`src/rtl/dds_wave_meter.sv`:
```
// dds_wave_meter: measures a signed sample stream. Rising zero crossings are
// detected with hysteresis, and the sclk count spanned by 2**AVG_LOG2 periods is
// accumulated per window together with the signal min, max and peak-to-peak.
//
// Ports
//   sclk        system clock, rising edge
//   rst         asynchronous active-high reset
//   meas_en     level enable; 0 forces IDLE
//   din         signed sample, DATA_BIT wide
//   din_en      din valid strobe
//   period_sum  sclk cycles spanned by the last complete window
//   pk_max      signed maximum over the last window
//   pk_min      signed minimum over the last window
//   pk_p2p      unsigned pk_max - pk_min, DATA_BIT+1 wide
//   meas_valid  one-cycle pulse when the results update
//   no_signal   set on timeout, cleared by meas_valid or meas_en=0
//   busy        state != IDLE
module dds_wave_meter #(
    parameter int unsigned DATA_BIT = 14,
    parameter int unsigned CNT_BIT  = 32,
    parameter int unsigned AVG_LOG2 = 4,
    parameter int unsigned HYST     = 64,
    parameter int unsigned TIMEOUT  = 100_000_000
) (
    input  logic                sclk,
    input  logic                rst,
    input  logic                meas_en,
    input  logic [DATA_BIT-1:0] din,
    input  logic                din_en,
    output logic [CNT_BIT-1:0]  period_sum,
    output logic [DATA_BIT-1:0] pk_max,
    output logic [DATA_BIT-1:0] pk_min,
    output logic [DATA_BIT:0]   pk_p2p,
    output logic                meas_valid,
    output logic                no_signal,
    output logic                busy
);

    localparam int unsigned PER_W = AVG_LOG2 + 1;
    localparam int unsigned TMO_W = $clog2(TIMEOUT + 1);

    localparam logic [PER_W-1:0]   PER_LAST = PER_W'((2 ** AVG_LOG2) - 1);
    localparam logic [TMO_W-1:0]   TMO_LAST = TMO_W'(TIMEOUT - 1);
    localparam logic [CNT_BIT-1:0] CNT_MAX  = '1;
    localparam logic [CNT_BIT-1:0] CYC_SAT  =
        (64'(TIMEOUT) > 64'(CNT_MAX)) ? CNT_MAX : CNT_BIT'(TIMEOUT);

    // With HYST=0 arming is strictly negative; otherwise din <= -HYST, i.e. din < 1-HYST.
    localparam int ARM_LT_I = (HYST == 0) ? 0 : (1 - int'(HYST));
    localparam logic signed [DATA_BIT-1:0] ARM_LT_S   = DATA_BIT'(ARM_LT_I);
    localparam logic signed [DATA_BIT-1:0] CROSS_GE_S = DATA_BIT'(HYST);

    typedef enum logic [1:0] {
        S_IDLE = 2'd0,
        S_ARM  = 2'd1,
        S_MEAS = 2'd2
    } state_t;

    state_t                      state_q, state_d;
    logic                        arm_q, arm_d;
    logic [CNT_BIT-1:0]          cyc_q, cyc_d;
    logic [TMO_W-1:0]            gap_q, gap_d;
    logic [PER_W-1:0]            per_q, per_d;
    logic signed [DATA_BIT-1:0]  min_q, min_d;
    logic signed [DATA_BIT-1:0]  max_q, max_d;
    logic [CNT_BIT-1:0]          period_sum_q, period_sum_d;
    logic [DATA_BIT-1:0]         pk_max_q, pk_max_d;
    logic [DATA_BIT-1:0]         pk_min_q, pk_min_d;
    logic [DATA_BIT:0]           pk_p2p_q, pk_p2p_d;
    logic                        meas_valid_q, meas_valid_d;
    logic                        no_signal_q, no_signal_d;
    logic                        busy_q, busy_d;

    logic signed [DATA_BIT-1:0]  din_s;
    logic                        cross_c;
    logic                        arm_set_c;
    logic                        tmo_c;
    logic signed [DATA_BIT-1:0]  max_c, min_c;
    logic signed [DATA_BIT:0]    ext_max_c, ext_min_c;

    // Crossing detector and running extremes including the current sample
    always_comb begin
        din_s     = signed'(din);
        cross_c   = din_en && arm_q && (din_s >= CROSS_GE_S);
        arm_set_c = din_en && (din_s < ARM_LT_S);
        tmo_c     = (gap_q == TMO_LAST) && !cross_c;
        max_c     = (din_s > max_q) ? din_s : max_q;
        min_c     = (din_s < min_q) ? din_s : min_q;
        ext_max_c = (DATA_BIT+1)'(max_c);
        ext_min_c = (DATA_BIT+1)'(min_c);
    end

    // Next-state and result logic
    always_comb begin
        state_d      = state_q;
        arm_d        = arm_q;
        cyc_d        = cyc_q;
        gap_d        = gap_q;
        per_d        = per_q;
        min_d        = min_q;
        max_d        = max_q;
        period_sum_d = period_sum_q;
        pk_max_d     = pk_max_q;
        pk_min_d     = pk_min_q;
        pk_p2p_d     = pk_p2p_q;
        meas_valid_d = 1'b0;
        no_signal_d  = no_signal_q;

        if (!meas_en) begin
            state_d     = S_IDLE;
            arm_d       = 1'b0;
            no_signal_d = 1'b0;
        end else begin
            if (cross_c) begin
                arm_d = 1'b0;
            end else if (arm_set_c) begin
                arm_d = 1'b1;
            end

            case (state_q)
                S_IDLE: begin
                    arm_d   = 1'b0;
                    cyc_d   = '0;
                    gap_d   = '0;
                    per_d   = '0;
                    min_d   = '0;
                    max_d   = '0;
                    state_d = S_ARM;
                end
                S_ARM: begin
                    if (cross_c) begin
                        state_d = S_MEAS;
                        cyc_d   = '0;
                        per_d   = '0;
                        gap_d   = '0;
                        min_d   = din_s;
                        max_d   = din_s;
                    end else if (tmo_c) begin
                        no_signal_d = 1'b1;
                        gap_d       = '0;
                    end else begin
                        gap_d = gap_q + TMO_W'(1);
                    end
                end
                S_MEAS: begin
                    cyc_d = (cyc_q == CYC_SAT) ? cyc_q : cyc_q + CNT_BIT'(1);
                    if (din_en) begin
                        min_d = min_c;
                        max_d = max_c;
                    end
                    if (cross_c) begin
                        gap_d = '0;
                        if (per_q == PER_LAST) begin
                            // Closing crossing also opens the next window
                            period_sum_d = (cyc_q == CNT_MAX) ? cyc_q : cyc_q + CNT_BIT'(1);
                            pk_max_d     = max_c;
                            pk_min_d     = min_c;
                            pk_p2p_d     = unsigned'(ext_max_c - ext_min_c);
                            meas_valid_d = 1'b1;
                            no_signal_d  = 1'b0;
                            per_d        = '0;
                            cyc_d        = '0;
                            min_d        = din_s;
                            max_d        = din_s;
                        end else begin
                            per_d = per_q + PER_W'(1);
                        end
                    end else if (tmo_c) begin
                        no_signal_d = 1'b1;
                        state_d     = S_ARM;
                        gap_d       = '0;
                    end else begin
                        gap_d = gap_q + TMO_W'(1);
                    end
                end
                default: begin
                    state_d = S_IDLE;
                end
            endcase
        end

        busy_d = (state_d != S_IDLE);
    end

    // State and result registers
    always_ff @(posedge sclk or posedge rst) begin
        if (rst) begin
            state_q      <= S_IDLE;
            arm_q        <= 1'b0;
            cyc_q        <= '0;
            gap_q        <= '0;
            per_q        <= '0;
            min_q        <= '0;
            max_q        <= '0;
            period_sum_q <= '0;
            pk_max_q     <= '0;
            pk_min_q     <= '0;
            pk_p2p_q     <= '0;
            meas_valid_q <= 1'b0;
            no_signal_q  <= 1'b0;
            busy_q       <= 1'b0;
        end else begin
            state_q      <= state_d;
            arm_q        <= arm_d;
            cyc_q        <= cyc_d;
            gap_q        <= gap_d;
            per_q        <= per_d;
            min_q        <= min_d;
            max_q        <= max_d;
            period_sum_q <= period_sum_d;
            pk_max_q     <= pk_max_d;
            pk_min_q     <= pk_min_d;
            pk_p2p_q     <= pk_p2p_d;
            meas_valid_q <= meas_valid_d;
            no_signal_q  <= no_signal_d;
            busy_q       <= busy_d;
        end
    end

    assign period_sum = period_sum_q;
    assign pk_max     = pk_max_q;
    assign pk_min     = pk_min_q;
    assign pk_p2p     = pk_p2p_q;
    assign meas_valid = meas_valid_q;
    assign no_signal  = no_signal_q;
    assign busy       = busy_q;

endmodule
```
`config.mk`:
```
export PLATFORM = asap7
export DESIGN_NAME = dds_wave_meter
export DESIGN_NICKNAME = d
export VERILOG_FILES = /design/src/rtl/dds_wave_meter.sv
export SDC_FILE = /design/constraint.sdc
export NUM_CORES = 1
export LEC_CHECK = 0
export BUFFER_PORTS_ARGS = -buffer_cell BUFx2_ASAP7_75t_R
export CAP_MARGIN = 20
export CELL_PAD_IN_SITES_DETAIL_PLACEMENT = 1
export CELL_PAD_IN_SITES_GLOBAL_PLACEMENT = 1
export CORE_MARGIN = 2
export CORE_UTILIZATION = 40
export CORNER = WC
export DETAILED_ROUTE_END_ITERATION = 7
export GPL_TIMING_DRIVEN = 0
export PLACE_DENSITY = 0.68
export SLEW_MARGIN = 15
export SYNTH_ARGS = -nofsm -noshare
export SYNTH_HDL_FRONTEND = slang
export SYNTH_SLANG_ARGS = --single-unit
```
`constraint.sdc`:
```
# times in ps, capacitances in fF
create_clock -name sclk -period 1200 [get_ports sclk]
set_input_delay 120 -clock sclk [delete_from_list [all_inputs] [get_ports sclk]]
set_output_delay 120 -clock sclk [all_outputs]
set_load 0.5 [all_outputs]
```
# == After elaboration in Yosys (flattened, before gate mapping) ==
# Index checks and enable logic that the tools add are counted.
# classes
add_sub_neg,4
n_lt_le_gt_ge,4
eq_ne,12
muxes,43
n_reduce_logical,15
# ops
cell,count
2-to-1 mux 32 bit,5
2-to-1 mux 14 bit,9
case mux 32 bit (3 select lines),1
case mux 14 bit (3 select lines),2
2-to-1 mux 27 bit,2
case mux 27 bit (2 select lines),1
adder 32 x 1 -> 32 bit (second input constant),1
== test 32 x 27 -> 1 bit (second input constant),1
== test 32 bit (second input constant),1
adder 27 x 1 -> 27 bit (second input constant),1
== test 27 bit (second input constant),1
2-to-1 mux 5 bit,3
case mux 5 bit (3 select lines),1
subtractor 14 x 14 -> 15 bit,1
greater-or-equal comparator 14 x 8 -> 1 bit (second input constant),1
greater-than comparator 14 bit,1
less-than comparator 14 bit,1
less-than comparator 14 x 7 -> 1 bit (second input constant),1
2-to-1 mux 1 bit,13
2-to-1 mux 2 bit,4
AND reduction 4 bit,2
case mux 2 bit (3 select lines),1
AND reduction 3 bit,2
adder 5 x 1 -> 5 bit (second input constant),1
16 further kinds,21
# word_totals
ff_bits,173
in_bits,18
out_inout_bits,78
wordCells,92

# == Longest topological paths before layout ==
# Gate-level depths: netlist of run 1.
# logic_depth
depth_word,9
mapped_depth,16
mapped_depth_nobuf,14

# == Worst setup path before layout of run 1 ==
# OpenSTA, ideal clock, no wires.
# synth_timing
path_type,flip-flop to flip-flop
from,register cyc_q[1]
to,register period_sum_q[10] (netlist: period_sum[10])
setup_time_ps,39.9
arrival_ps,890.9
required_ps,1160.1
setup_slack_ps,269.2
stages_incl_launch_ff,15
n_path_buf,3
period_less_slack_ps,930.8
cell_sequence,DFFASRHQNx1 -> BUFx4f -> OR5x1 -> OR3x1 -> OR2x2 -> OR5x1 -> BUFx2 -> OR3x1 -> OR2x2 -> OR4x1 -> OR3x1 -> OR3x1 -> OA21x2 -> BUFx4f -> AOI22x1
# synth_between
elab_chain_cells,2
elab_cells_between_ends,3
classes_between,add/sub (1); eq/ne (1); mux (1)
# synth_rtl
item,line,text
"start, declared",61,"logic [CNT_BIT-1:0] cyc_q, cyc_d;"
"start signal, assigned",205,cyc_q <= cyc_d;
adder 32 x 1 -> 32 bit or == test 32 bit (tied branches),155,period_sum_d = (cyc_q == CNT_MAX) ? cyc_q : cyc_q + CNT_BIT'(1);
2-to-1 mux 32 bit (*),155,
"end signal, assigned",210,period_sum_q <= period_sum_d;
"end, declared",66,"logic [CNT_BIT-1:0] period_sum_q, period_sum_d;"
# Mark *: on every way between the ends. The rest lies on a longest branch, timed or not.
# A chain may end at the register's enable or synchronous reset.

# == Final worst setup path of run 1 ==
# layout_timing
from,register cyc_q[1]
to,register period_sum_q[19] (netlist: period_sum[19])
# The elaborated chain is that of the path after synthesis.

==> flow_summary.json, run 1 <==
{
  "yosys_warnings": 1,
  "groute.layer.m3.usage_pct": 15.7,
  "netlist_top_cells_area": "DFFASRHQNx1_ASAP7_75t_R (41%), OA21x2_ASAP7_75t_R (5.3%), XNOR2x2_ASAP7_75t_R (5.1%), AO21x1_ASAP7_75t_R (5.0%), INVx1_ASAP7_75t_R (3.9%)",
  "clock_sinks": 172,
  "buffer_and_inverter_count_on_the_worst_path": 3,
  "critical-path-top-delay-family": "simple AND/OR/NAND/NOR gates",
  "floorplan.rows": 73,
  "design.core.area_um2": 392,
  "drive_above_1_share_pct": 35.9,
  "setup_viol": 0,
  "area_delta_synth_final_pct": 16.1,
  "drc": 0,
  "maxCapViolCount": 0,
  "synth_sequential_area_ratio_pct": 41.0,
  "port_buffers": 91,
  "max_slew_margin_pct": 42.7,
  "power_density_nw_per_um2": 1710,
  "yosys_register_bits": 172,
  "num-nets-final": 1440,
  "cp_slowest_stage_delay_ps": 101,
  "critical_path_peak_fanout": 10,
  "global_route.peak_usage_layer": "M2",
  "grt_pass1_vias": 10600,
  "start_util_pct": 40.6,
  "m2_demand_to_capacity_share_in_global_routing_pct": 20.3,
  "antenna_cells_inserted": 0,
  "clock_latency_ps": 132,
  "top_level_ports": 96,
  "finalWorstPathRequiredPeriod_ps": 1009,
  "hold_path.class": "in -> async",
  "path_cells": "BUFx4f > OR5x1 > OR3x1 > OR2x2 > OR5x1 > BUFx2 > OR3x1 > OR2x2 > OR4x1 > OR3x1 > OR3x1 > OA21x2 > BUFx4f > AOI22x1",
  "die_area_um2": 573,
  "maxClockFrequency_mhz": 991,
  "route.antenna.remaining_nets": 0,
  "hpwlAfterDp_um": 3030,
  "grt_start_max_net_pins": 32,
  "global_placement_routability_congestion": 0.576,
  "hold_viol": 0,
  "syn_avg_cell_area_um2": 0.140,
  "cts-buffers-inserted": 17,
  "grt_first_pass_wirelength_um": 5940,
  "tightest_slew_ps": 183,
  "grt_setup_unrepaired": "false",
  "cts_max_path_buffers": 2,
  "slowest_cell_on_the_critical_path": "OR5x1_ASAP7_75t_R",
  "post_cts.repair.setup_buffers": 0,
  "wirelength_um": 3860,
  "1st_pass_router_iterations": 4,
  "post_cts_hold_buffer_count": 1,
  "yosysUniqueCellTypes": 38,
  "worst_ir_drop_vdd_uv": 742,
  "clock-root-buffer": "BUFx4_ASAP7_75t_R",
  "total_power_w": 0.000315,
  "grt-ovfl-total": 0,
  "die-height_um": 23.9,
  "synth.cell_area_um2": 159,
  "grtUsagem4_pct": 2.19,
  "crit_type": "reg -> reg",
  "cts_repair_resize_count": 0,
  "syn_inst": 1133,
  "cell_with_the_most_instances_after_synthesis": "DFFASRHQNx1_ASAP7_75t_R",
  "synth.top_cells.by_count": "DFFASRHQNx1_ASAP7_75t_R (172), INVx1_ASAP7_75t_R (140), AO21x1_ASAP7_75t_R (91)",
  "synth_largest_type_area_fraction_pct": 41.0,
  "vias_per_cell": 7.32,
  "yosys_most_used_dff": "DFFASRHQNx1_ASAP7_75t_R",
  "cts.htree.levels": 4,
  "cp.required_ps": 1294,
  "dr.first_iter.drc_count": 265,
  "run_status": "completed",
  "path_clk_slew_ps": 27,
  "setup_total_negative_slack_ps": 0,
  "report.final.slew_viol_count": 0,
  "clock-skew-final_ps": 9.11,
  "die_w_um": 23.9,
  "clock_tree_from_tritoncts": "done",
  "sort_of_element_at_the_start_of_the_critical_path": "register",
  "critPathArrivalTime_ps": 1103,
  "post-route-period-util_pct": 84.1,
  "worstSetupEndpointType": "register",
  "routedWlPerCell_um": 2.44,
  "asyncSetResetFlopFracSynth_pct": 100,
  "via_count": 11600,
  "total_leakage_power_nw": 2010,
  "critical_path.most_common_cell": "OR3x1_ASAP7_75t_R",
  "post-synth-top-area-cell": "DFFASRHQNx1_ASAP7_75t_R",
  "grt_use_total_pct": 8.16
}
[flip-flops by register name, summed over array words and instances, names as in the netlist, 2 cells and up]
register,cells
gap_q,27
pk_min,14
min_q,14
pk_max,14
period_sum,32
state_q,2
cyc_q,32
max_q,14
per_q,5
pk_p2p,14
[report_power, final]
part	leakage (nW)	internal [W]	switching (W)	total, W
Sequential	368	0.0000954	0.00000829	0.000104
Clock	103	0.0000638	0.0000512	0.000115
Combinational	1540	0.0000485	0.0000462	0.0000962
[worst min-delay path, delay by kind of cell]
kind | cells | cell delay (ps)
buf+inv | 3 | 84
[layout make-up]
class                      instances  area, um2
buffer                            74       5.67
clock buffer                      25       4.62
clock inverter                     7      0.627
fill                            2553        207
inverter                         140       6.17
multi-input combinational        745       81.9
sequential                       172       65.2
tap                              146       4.26
tie                              173       7.57
timing repair buffer              98       8.57
[stage by stage]
| step | util [%] | hold WS [ps] | cells | instance area [um2] | worst slack [ps] |
|---|---|---|---|---|---|
| 6_report | 47.1 | 29.5 | 1580 | 185 | 191 |
| 5_1_grt | 47.1 | 16.5 | 1580 | 185 | 161 |
| 4_1_cts | 47.1 | 24.4 | 1580 | 185 | 191 |
| 3_5_place_dp | 45.8 | 84.1 | 1547 | 179 | 198 |
| 3_3_place_gp | 45.3 | 83.2 | 1541 | 177 | -55.9 |
| 2_1_floorplan | - | 80.2 | 1304 | 166 | 253 |
[logic make-up after synthesis]
kind of cell	Yosys count	synth area share (%)
adder cells (fa/ha/maj)	8	0.706
buffers and inverters	214	7.42
other	2	0.0550
AO/OA/AOI/OAI	340	25.0
XOR/XNOR	71	7.16
flip-flops	172	41.0
AND/OR/NAND/NOR	326	18.6
[path summary, 6_finish.rpt]
check	start	end	slack, ps	cells after the start
worst max-delay path	cyc_q[1]	period_sum[19]	191	14
worst min-delay path	rst	period_sum[27]	29	3
worst max register to register	cyc_q[1]	period_sum[19]	191	14
worst min register to register	period_sum[17]	period_sum[17]	83	1
max in group asynchronous	rst	max_q[13]	981	6
min in group sclk	din_en	min_q[13]	54	3
[layer usage]
metal  routed length, um  part of all wire [%]  vias up
M2                  1680                    44     6699
M7                     0                     0        -
M3                  1820                    47      488
M5                    71                   1.8        0
M1                     -                     -     4306
M4                   288                   7.5       66
M6                     0                     0        0
[cells in the final DEF (no fill, tap or decap), drive strengths merged, types with 2 or more instances in the layout]
master,netlist,layout
TIEHI,1,172
OA21,83,83
OA22,5,5
AO221,2,2
OR2,57,57
NAND2,45,45
XOR2,20,20
OR4,21,21
AOI21,14,14
BUF,74,197
DFFASRHQN,172,172
AO21,91,91
NOR2,55,55
OAI22,4,4
AO211,6,6
OA211,16,16
XNOR2,51,51
AND2,38,38
OA221,2,2
AOI22,31,31
AO22,14,14
INV,140,147
OR3,35,35
AND3,42,42
AOI211,2,2
OR5,9,9
AND5,4,4
AO222,25,25
OAI21,42,42
MAJ,7,7
AND4,19,19
AO32,2,2
No activity file was read; power rests on OpenSTA's default activity.
==> inputs of run 2 (changes only) <==
--- a/config.mk
+++ b/config.mk
@@ -5,6 +5,7 @@
 export SDC_FILE = /design/constraint.sdc
 export NUM_CORES = 1
 export LEC_CHECK = 0
+export ABC_AREA = 1
 export BUFFER_PORTS_ARGS = -buffer_cell BUFx2_ASAP7_75t_R
 export CAP_MARGIN = 20
 export CELL_PAD_IN_SITES_DETAIL_PLACEMENT = 1
@@ -14,7 +15,7 @@
 export CORNER = WC
 export DETAILED_ROUTE_END_ITERATION = 7
 export GPL_TIMING_DRIVEN = 0
-export PLACE_DENSITY = 0.68
+export PLACE_DENSITY = 0.69
 export SLEW_MARGIN = 15
 export SYNTH_ARGS = -nofsm -noshare
 export SYNTH_HDL_FRONTEND = slang
==> constraint.sdc (replaced) <==
# times in ps, capacitances in fF
create_clock -name sclk -period 1010 [get_ports sclk]
set_input_delay 101 -clock sclk [delete_from_list [all_inputs] [get_ports sclk]]
set_output_delay 101 -clock sclk [all_outputs]
set_load 0.5 [all_outputs]
==> run 2 against run 1 <==
Clock skew down 0.68 ps. Sequential power increased by 18%. First-iteration DRC count is 0.38% lower. Register-to-register slack got worse by 45 ps. Total power up 28%. Final cell count is 13% higher. Critical path depth rose by 6. Sequential cell count is the same. Global-route usage is 0.24 points higher. Setup slack worse by 45 ps. Area after synthesis up 10%. Via count up 8.1%.
==> flow_summary.json, run 2 <==
{
  "run_status": "completed",
  "cts-buffers-inserted": 17,
  "grt-ovfl-total": 0,
  "yosys_warnings": 1,
  "port_buffers": 84,
  "grt_start_max_net_pins": 35,
  "syn_inst": 1342,
  "cp.required_ps": 1111,
  "report.final.slew_viol_count": 0,
  "critPathLaunch": "max_q[11]",
  "grtUsagem4_pct": 2.54,
  "reg2reg_setup_slack_ps": 146,
  "tightest_slew_ps": 133,
  "post-synth-top-area-cell": "DFFASRHQNx1_ASAP7_75t_R",
  "m2_demand_to_capacity_share_in_global_routing_pct": 20.8,
  "post-place-cells": 1755,
  "cts_repair_resize_count": 0,
  "num-nets-final": 1643,
  "floorplan.rows": 76,
  "clock_latency_ps": 138,
  "yosysUniqueCellTypes": 47,
  "critical-path-top-delay-family": "compound AO/OA/AOI/OAI gates",
  "via_count": 12500,
  "clock-skew-final_ps": 8.43,
  "routed-wl-m3_um": 1980,
  "design.core.area_um2": 428,
  "synth.cell_area_um2": 175,
  "drc": 0,
  "slowest_cell_on_the_critical_path": "DFFASRHQNx1_ASAP7_75t_R",
  "grt_first_pass_wirelength_um": 6520,
  "sort_of_element_at_the_start_of_the_critical_path": "register",
  "timing.reg2reg.worst_path_depth": 20,
  "synth_largest_type_area_fraction_pct": 37.3,
  "cell_with_the_most_instances_after_synthesis": "INVx1_ASAP7_75t_R",
  "finalWorstPathRequiredPeriod_ps": 864,
  "maxClockFrequency_mhz": 1160,
  "leading_cell_type_in_the_layout_fill_and_taps_excluded": "INVx1_ASAP7_75t_R",
  "regToRegEndpoint": "pk_p2p[10]",
  "holdPathStages": 3,
  "total_leakage_power_nw": 2100,
  "global_placement_routability_congestion": 0.579,
  "critical_path.reg2reg.startpoint": "max_q[11]",
  "grt_use_total_pct": 8.40,
  "hold_path.class": "in -> reg",
  "yosys_most_used_dff": "DFFASRHQNx1_ASAP7_75t_R",
  "cts.htree.levels": 4,
  "critPathArrivalTime_ps": 965,
  "hpwlAfterDp_um": 3350,
  "asyncSetResetFlopFracSynth_pct": 100,
  "grt_setup_unrepaired": "false",
  "total_power_w": 0.000404,
  "drive_above_1_share_pct": 21.9,
  "top_level_ports": 96,
  "cts_max_path_buffers": 2,
  "dr.first_iter.drc_count": 264,
  "antenna_cells_inserted": 0,
  "vias_per_cell": 6.99,
  "grt_pass1_vias": 11600,
  "die_w_um": 24.9,
  "groute.layer.m3.usage_pct": 16.0,
  "setup_viol": 0,
  "wirelength_um": 4240,
  "power_density_nw_per_um2": 2010,
  "path_cells": "BUFx4f > XOR2x2 > NAND2x2 > NOR2x2 > AND2x2 > AOI21x1 > NAND2x2 > BUFx6f > NAND2x1 > OAI21x1 > NAND2x1 > INVx1 > FAx1 > INVx1 > AOI21x1 > OAI21x1 > OAI21x1 > AOI21x1 > XOR2x2 > OAI21x1",
  "synth.top_cells.by_count": "INVx1_ASAP7_75t_R (245), DFFASRHQNx1_ASAP7_75t_R (172), NAND2x1_ASAP7_75t_R (158)",
  "mostFrequentLayoutCells": "INVx1_ASAP7_75t_R (244), DFFASRHQNx1_ASAP7_75t_R (172), TIEHIx1_ASAP7_75t_R (172), NAND2x1_ASAP7_75t_R (158), BUFx2_ASAP7_75t_R (130)",
  "cp_slowest_stage_delay_ps": 92,
  "syn_avg_cell_area_um2": 0.130,
  "die-height_um": 24.9,
  "critical_path_peak_fanout": 10,
  "clock-root-buffer": "BUFx4_ASAP7_75t_R",
  "path_clk_slew_ps": 28,
  "netlist_top_cells_area": "DFFASRHQNx1_ASAP7_75t_R (37%), NAND2x1_ASAP7_75t_R (7.9%), OAI21x1_ASAP7_75t_R (6.3%), INVx1_ASAP7_75t_R (6.1%), AO21x1_ASAP7_75t_R (5.6%)",
  "area_delta_synth_final_pct": 14.8,
  "drt-m2-wl_um": 1830,
  "clock_sinks": 172,
  "routedWlPerCell_um": 2.37,
  "max_slew_margin_pct": 58.5,
  "die_area_um2": 621,
  "m4_wirelength_um": 337,
  "hold_path_startpoint": "din[3]",
  "buffer_and_inverter_count_on_the_worst_path": 4,
  "worst_ir_drop_vdd_uv": 1270,
  "worstSetupEndpointType": "register",
  "hold_viol": 0,
  "1st_pass_router_iterations": 4,
  "post-route-period-util_pct": 85.5,
  "synth_sequential_area_ratio_pct": 37.3,
  "maxCapViolCount": 0,
  "clock_tree_from_tritoncts": "done",
  "layout.cells.non_filler": 1789,
  "min_delay_worst_endpoint": "max_q[3]",
  "critical_path.most_common_cell": "OAI21x1_ASAP7_75t_R",
  "yosys_register_bits": 172,
  "global_route.peak_usage_layer": "M2",
  "route.antenna.remaining_nets": 0,
  "crit_type": "reg -> reg",
  "start_util_pct": 40.9
}
run 2: cell types whose count changed after synthesis, sizes merged, moves of 25 or more:
| cell | change |
|---|---|
| NAND2 | +124 |
| AOI21 | +28 |
| OR2 | -56 |
| OR3 | -30 |
| INV | +112 |
| NOR2 | +65 |
| AO222 | -25 |
| OAI21 | +52 |
| XOR2 | +31 |
| OA21 | -60 |
| XNOR2 | -37 |
run 2: worst min-delay path: stages:
cell and delay, ps:
BUFx6f_ASAP7_75t_R 27, AOI21x1_ASAP7_75t_R 27, AOI22x1_ASAP7_75t_R 20
run 2: worst max path at each step:
| stage | to | slack, ps | depth (start not counted) |
|---|---|---|---|
| 6_report | pk_p2p[10] | 146 | 20 |
| 5_1_grt | pk_p2p[10] | 107 | 22 |
| 4_1_cts | pk_p2p[10] | 146 | 20 |
| 3_5_place_dp | pk_p2p[10] | 137 | 22 |
| 3_3_place_gp | pk_p2p[12] | -223 | 2 |
| 2_1_floorplan | arm_q | 82 | 1 |
run 2: through the flow:
step                      hold slack, ps  worst slack, ps  area (um2)  utilization (%)  setup TNS, ps
after global routing                2.23              107         201             46.9              0
final                               16.9              146         201             46.9              0
after detailed placement            83.8              137         195             45.6              0
after global placement              82.6             -223         193             45.1         -35840
after floorplan                     78.7             82.5         182                -              0
after CTS                           6.11              146         201             46.9              0
run 2: cells by family (layout without fill, tap and decap cells):
logic type / Yosys count / in the layout / share of synthesized area (%)
buf+inv: 326 / 450 / 10.3
fa+ha+maj: 4 / 4 / 0.342
simple gates: 410 / 410 / 22.5
xor+xnor: 65 / 65 / 5.98
other cells: 2 / 173 / 0.0500
compound gates: 363 / 363 / 23.6
flops: 172 / 172 / 37.3
run 2: timing repair:
item | CTS | global route
setup buffers | 0 | 0
hold buffers | 2 | 0
hold endpoints to repair | 7 | 0
run 2: routing by layer:
layer  up-vias  part of all wire (%)
M1        4662                     -
M2        7214                    43
M3         537                    47
M4          85                   8.0
M5           2                   2.1
M6           0                     0
M7           -                     0
run 2: area by class of cell:
cell class / count / area [um2]
inverters: 252 / 11.3
clock buffers: 20 / 3.85
clock inverters: 12 / 1.85
tie cells: 173 / 7.57
fillers: 2885 / 227
well taps: 152 / 4.43
repair buffers: 92 / 8.19
multi-input cells: 842 / 91.6
plain buffers: 74 / 6.81
flip-flops and latches: 172 / 65.2
run 2: power by group:
group	total, W	internal, W	switching [W]
Clock	0.000135	0.0000681	0.0000666
Combinational	0.000147	0.0000561	0.0000896
Sequential	0.000123	0.000117	0.00000467
==> inputs of run 3 (changes only) <==
--- a/config.mk
+++ b/config.mk
@@ -15,7 +15,7 @@
 export CORNER = WC
 export DETAILED_ROUTE_END_ITERATION = 7
 export GPL_TIMING_DRIVEN = 0
-export PLACE_DENSITY = 0.69
+export PLACE_DENSITY_LB_ADDON = 0.1
 export SLEW_MARGIN = 15
 export SYNTH_ARGS = -nofsm -noshare
 export SYNTH_HDL_FRONTEND = slang
==> run 3 against run 2 <==
Core utilization fell by 0.12 points. Sequential share of layout area rose by 0.083 points. Sequential power barely moved. Combinational power barely moved. Via count fell by 0.52%. Count of clock-buffer cells in the layout rose by 3. Die area did not move. Register-to-register slack improved by 4 ps. Largest cell class unchanged. Non-clock buffer count did not move. Total power rose by 0.54%. Sequential cell count did not move. Fmax rose by 0.46%.
==> flow_summary.json, run 3 (synthesis gave the netlist of run 2 again) <==
{
  "run_status": "completed",
  "p_int_w": 0.000245,
  "area_delta_synth_final_pct": 14.5,
  "route.antenna.remaining_nets": 0,
  "wirelength_um": 4280,
  "clock_tree_from_tritoncts": "done",
  "mostFrequentLayoutCells": "INVx1_ASAP7_75t_R (244), DFFASRHQNx1_ASAP7_75t_R (172), TIEHIx1_ASAP7_75t_R (172), NAND2x1_ASAP7_75t_R (158), BUFx2_ASAP7_75t_R (131)",
  "cts_repair_resize_count": 0,
  "grt_first_pass_wirelength_um": 6520,
  "cp_slowest_stage_delay_ps": 91,
  "hpwlAfterDp_um": 3340,
  "setup.worst_path.end": "pk_p2p[10]",
  "critPathLaunch": "max_q[6]",
  "cts_max_path_buffers": 2,
  "cts-buffers-inserted": 17,
  "critical_path.most_common_cell": "OAI21x1_ASAP7_75t_R",
  "fin_worst_hold_slack_ps": 15.6,
  "path_cells": "BUFx4f > NAND2x1 > INVx1 > NOR2x1 > NAND2x1 > INVx1 > NAND3x1 > OAI21x1 > NAND2x2 > BUFx6f > NAND2x1 > OAI21x1 > NAND2x1 > INVx1 > FAx1 > INVx1 > AOI21x1 > OAI21x1 > OAI21x1 > AOI21x1 > XOR2x2 > OAI21x1",
  "sort_of_element_at_the_start_of_the_critical_path": "register",
  "die_area_um2": 621,
  "finalWorstPathRequiredPeriod_ps": 860,
  "maxCapViolCount": 0,
  "port_buffers": 84,
  "routedWlPerCell_um": 2.39,
  "timing.reg2reg.worst_path_depth": 22,
  "via_count": 12400,
  "drive_above_1_share_pct": 21.9,
  "leading_cell_type_in_the_layout_fill_and_taps_excluded": "INVx1_ASAP7_75t_R",
  "p_sw_w": 0.000159,
  "layout.core_utilization_pct": 46.8,
  "report.final.slew_viol_count": 0,
  "setup_viol": 0,
  "die_w_um": 24.9,
  "fillerInstances": 2927,
  "hold_viol": 0,
  "slowest_cell_on_the_critical_path": "DFFASRHQNx1_ASAP7_75t_R",
  "num-nets-final": 1643,
  "grt_setup_unrepaired": "false",
  "clock_sinks": 172,
  "holdPathStages": 3,
  "cp.required_ps": 1110,
  "critical_path.reg2reg.startpoint": "max_q[6]",
  "design.core.area_um2": 428,
  "worstSetupEndpointType": "register",
  "regToRegEndpoint": "pk_p2p[10]",
  "clock-skew-final_ps": 7.59,
  "worst_ir_drop_vdd_uv": 955,
  "floorplan.rows": 76,
  "1st_pass_router_iterations": 4,
  "die-height_um": 24.9,
  "clock_latency_ps": 137,
  "drc": 0,
  "tightest_slew_ps": 129,
  "fin_worst_setup_slack_ps": 150,
  "dr.first_iter.drc_count": 249,
  "seqPwrFrac_pct": 30.1,
  "critPathArrivalTime_ps": 960,
  "combinational_share_of_power_pct": 36.2,
  "global_placement_routability_congestion": 0.580,
  "total_leakage_power_nw": 2100,
  "top_level_ports": 96,
  "power_density_nw_per_um2": 2030,
  "fraction_of_power_spent_switching_nets_pct": 39.1,
  "path_clk_slew_ps": 27,
  "max_slew_margin_pct": 59.6,
  "share_clk_of_total_power_pct": 33.6,
  "grt_pass1_vias": 11400,
  "hold_path.class": "in -> reg",
  "grt_start_max_net_pins": 33,
  "grt_use_total_pct": 8.44,
  "cts.htree.levels": 4,
  "critical_path_peak_fanout": 10,
  "maxClockFrequency_mhz": 1160,
  "vias_per_cell": 6.95,
  "place_ws_ps": 135,
  "clock-root-buffer": "BUFx4_ASAP7_75t_R",
  "crit_type": "reg -> reg",
  "post-route-period-util_pct": 85.1,
  "reg2reg_setup_slack_ps": 150,
  "start_util_pct": 40.9,
  "antenna_cells_inserted": 0,
  "grt-ovfl-total": 0
}
## run 3: critical path, delay by kind of cell, from the launching register on
| family | cells | cell delay, ps |
|---|---|---|
| AOI/OAI and AO/OA | 7 | 227 |
| and+or+nand+nor | 7 | 216 |
| buffers and inverters | 6 | 193 |
| DFF | 1 | 91 |
| xor gates and xnor gates | 1 | 44 |
| adders and majority gates | 1 | 44 |
## run 3: worst min-delay path by stage
stage	from	endpoint	slack [ps]
floorplan	pk_p2p[13]	pk_p2p[13]	79
global route	din[3]	max_q[3]	2
CTS	din[3]	max_q[3]	7
global placement	period_sum[18]	period_sum[18]	83
finish	din[3]	max_q[3]	16
detailed placement	cyc_q[24]	cyc_q[24]	84
## run 3: cell type report
class	instances	area (um2)	area share, %
buffer	74	6.81	3.40
clock buffer	23	4.24	2.12
clock inverter	9	0.948	0.473
inverter	252	11.3	5.62
multi-input combinational	842	91.6	45.8
sequential	172	65.2	32.6
tap	152	4.43	2.21
tie	173	7.57	3.78
timing repair buffer	92	8.19	4.09
## run 3: power groups by stage
stage          Combinational [W]  Sequential (W)  Clock [W]
2_1_floorplan           0.000127        0.000126          0
3_3_place_gp            0.000144        0.000127          0
3_5_place_dp            0.000147        0.000125          0
4_1_cts                 0.000148        0.000123   0.000140
5_1_grt                 0.000155        0.000123   0.000146
6_report                0.000147        0.000123   0.000137
## run 3: per-stage QoR
step,instance area (um2),total power (W),setup TNS (ps),cells
after global routing,200,0.000424,0,1789
after global placement,193,0.000271,-38409,1749
after floorplan,182,0.000252,0,1513
final,200,0.000407,0,1789
after CTS,200,0.000410,0,1789
after detailed placement,195,0.000273,0,1755
## run 3: what timing repair did
item | 4_1_cts | 5_1_grt
hold buffers | 2 | 0
setup buffers | 0 | 0
endpoints found under the hold margin | 7 | 0
## run 3: metal layers
metal / track usage (%) / share of wire [%] / routed length (um)
M7: 0 / 0 / 0
M6: 0 / 0 / 0
M5: 1.98 / 2.4 / 103
M4: 2.73 / 8.2 / 351
M3: 15.4 / 45 / 1920
M2: 21.3 / 44 / 1900
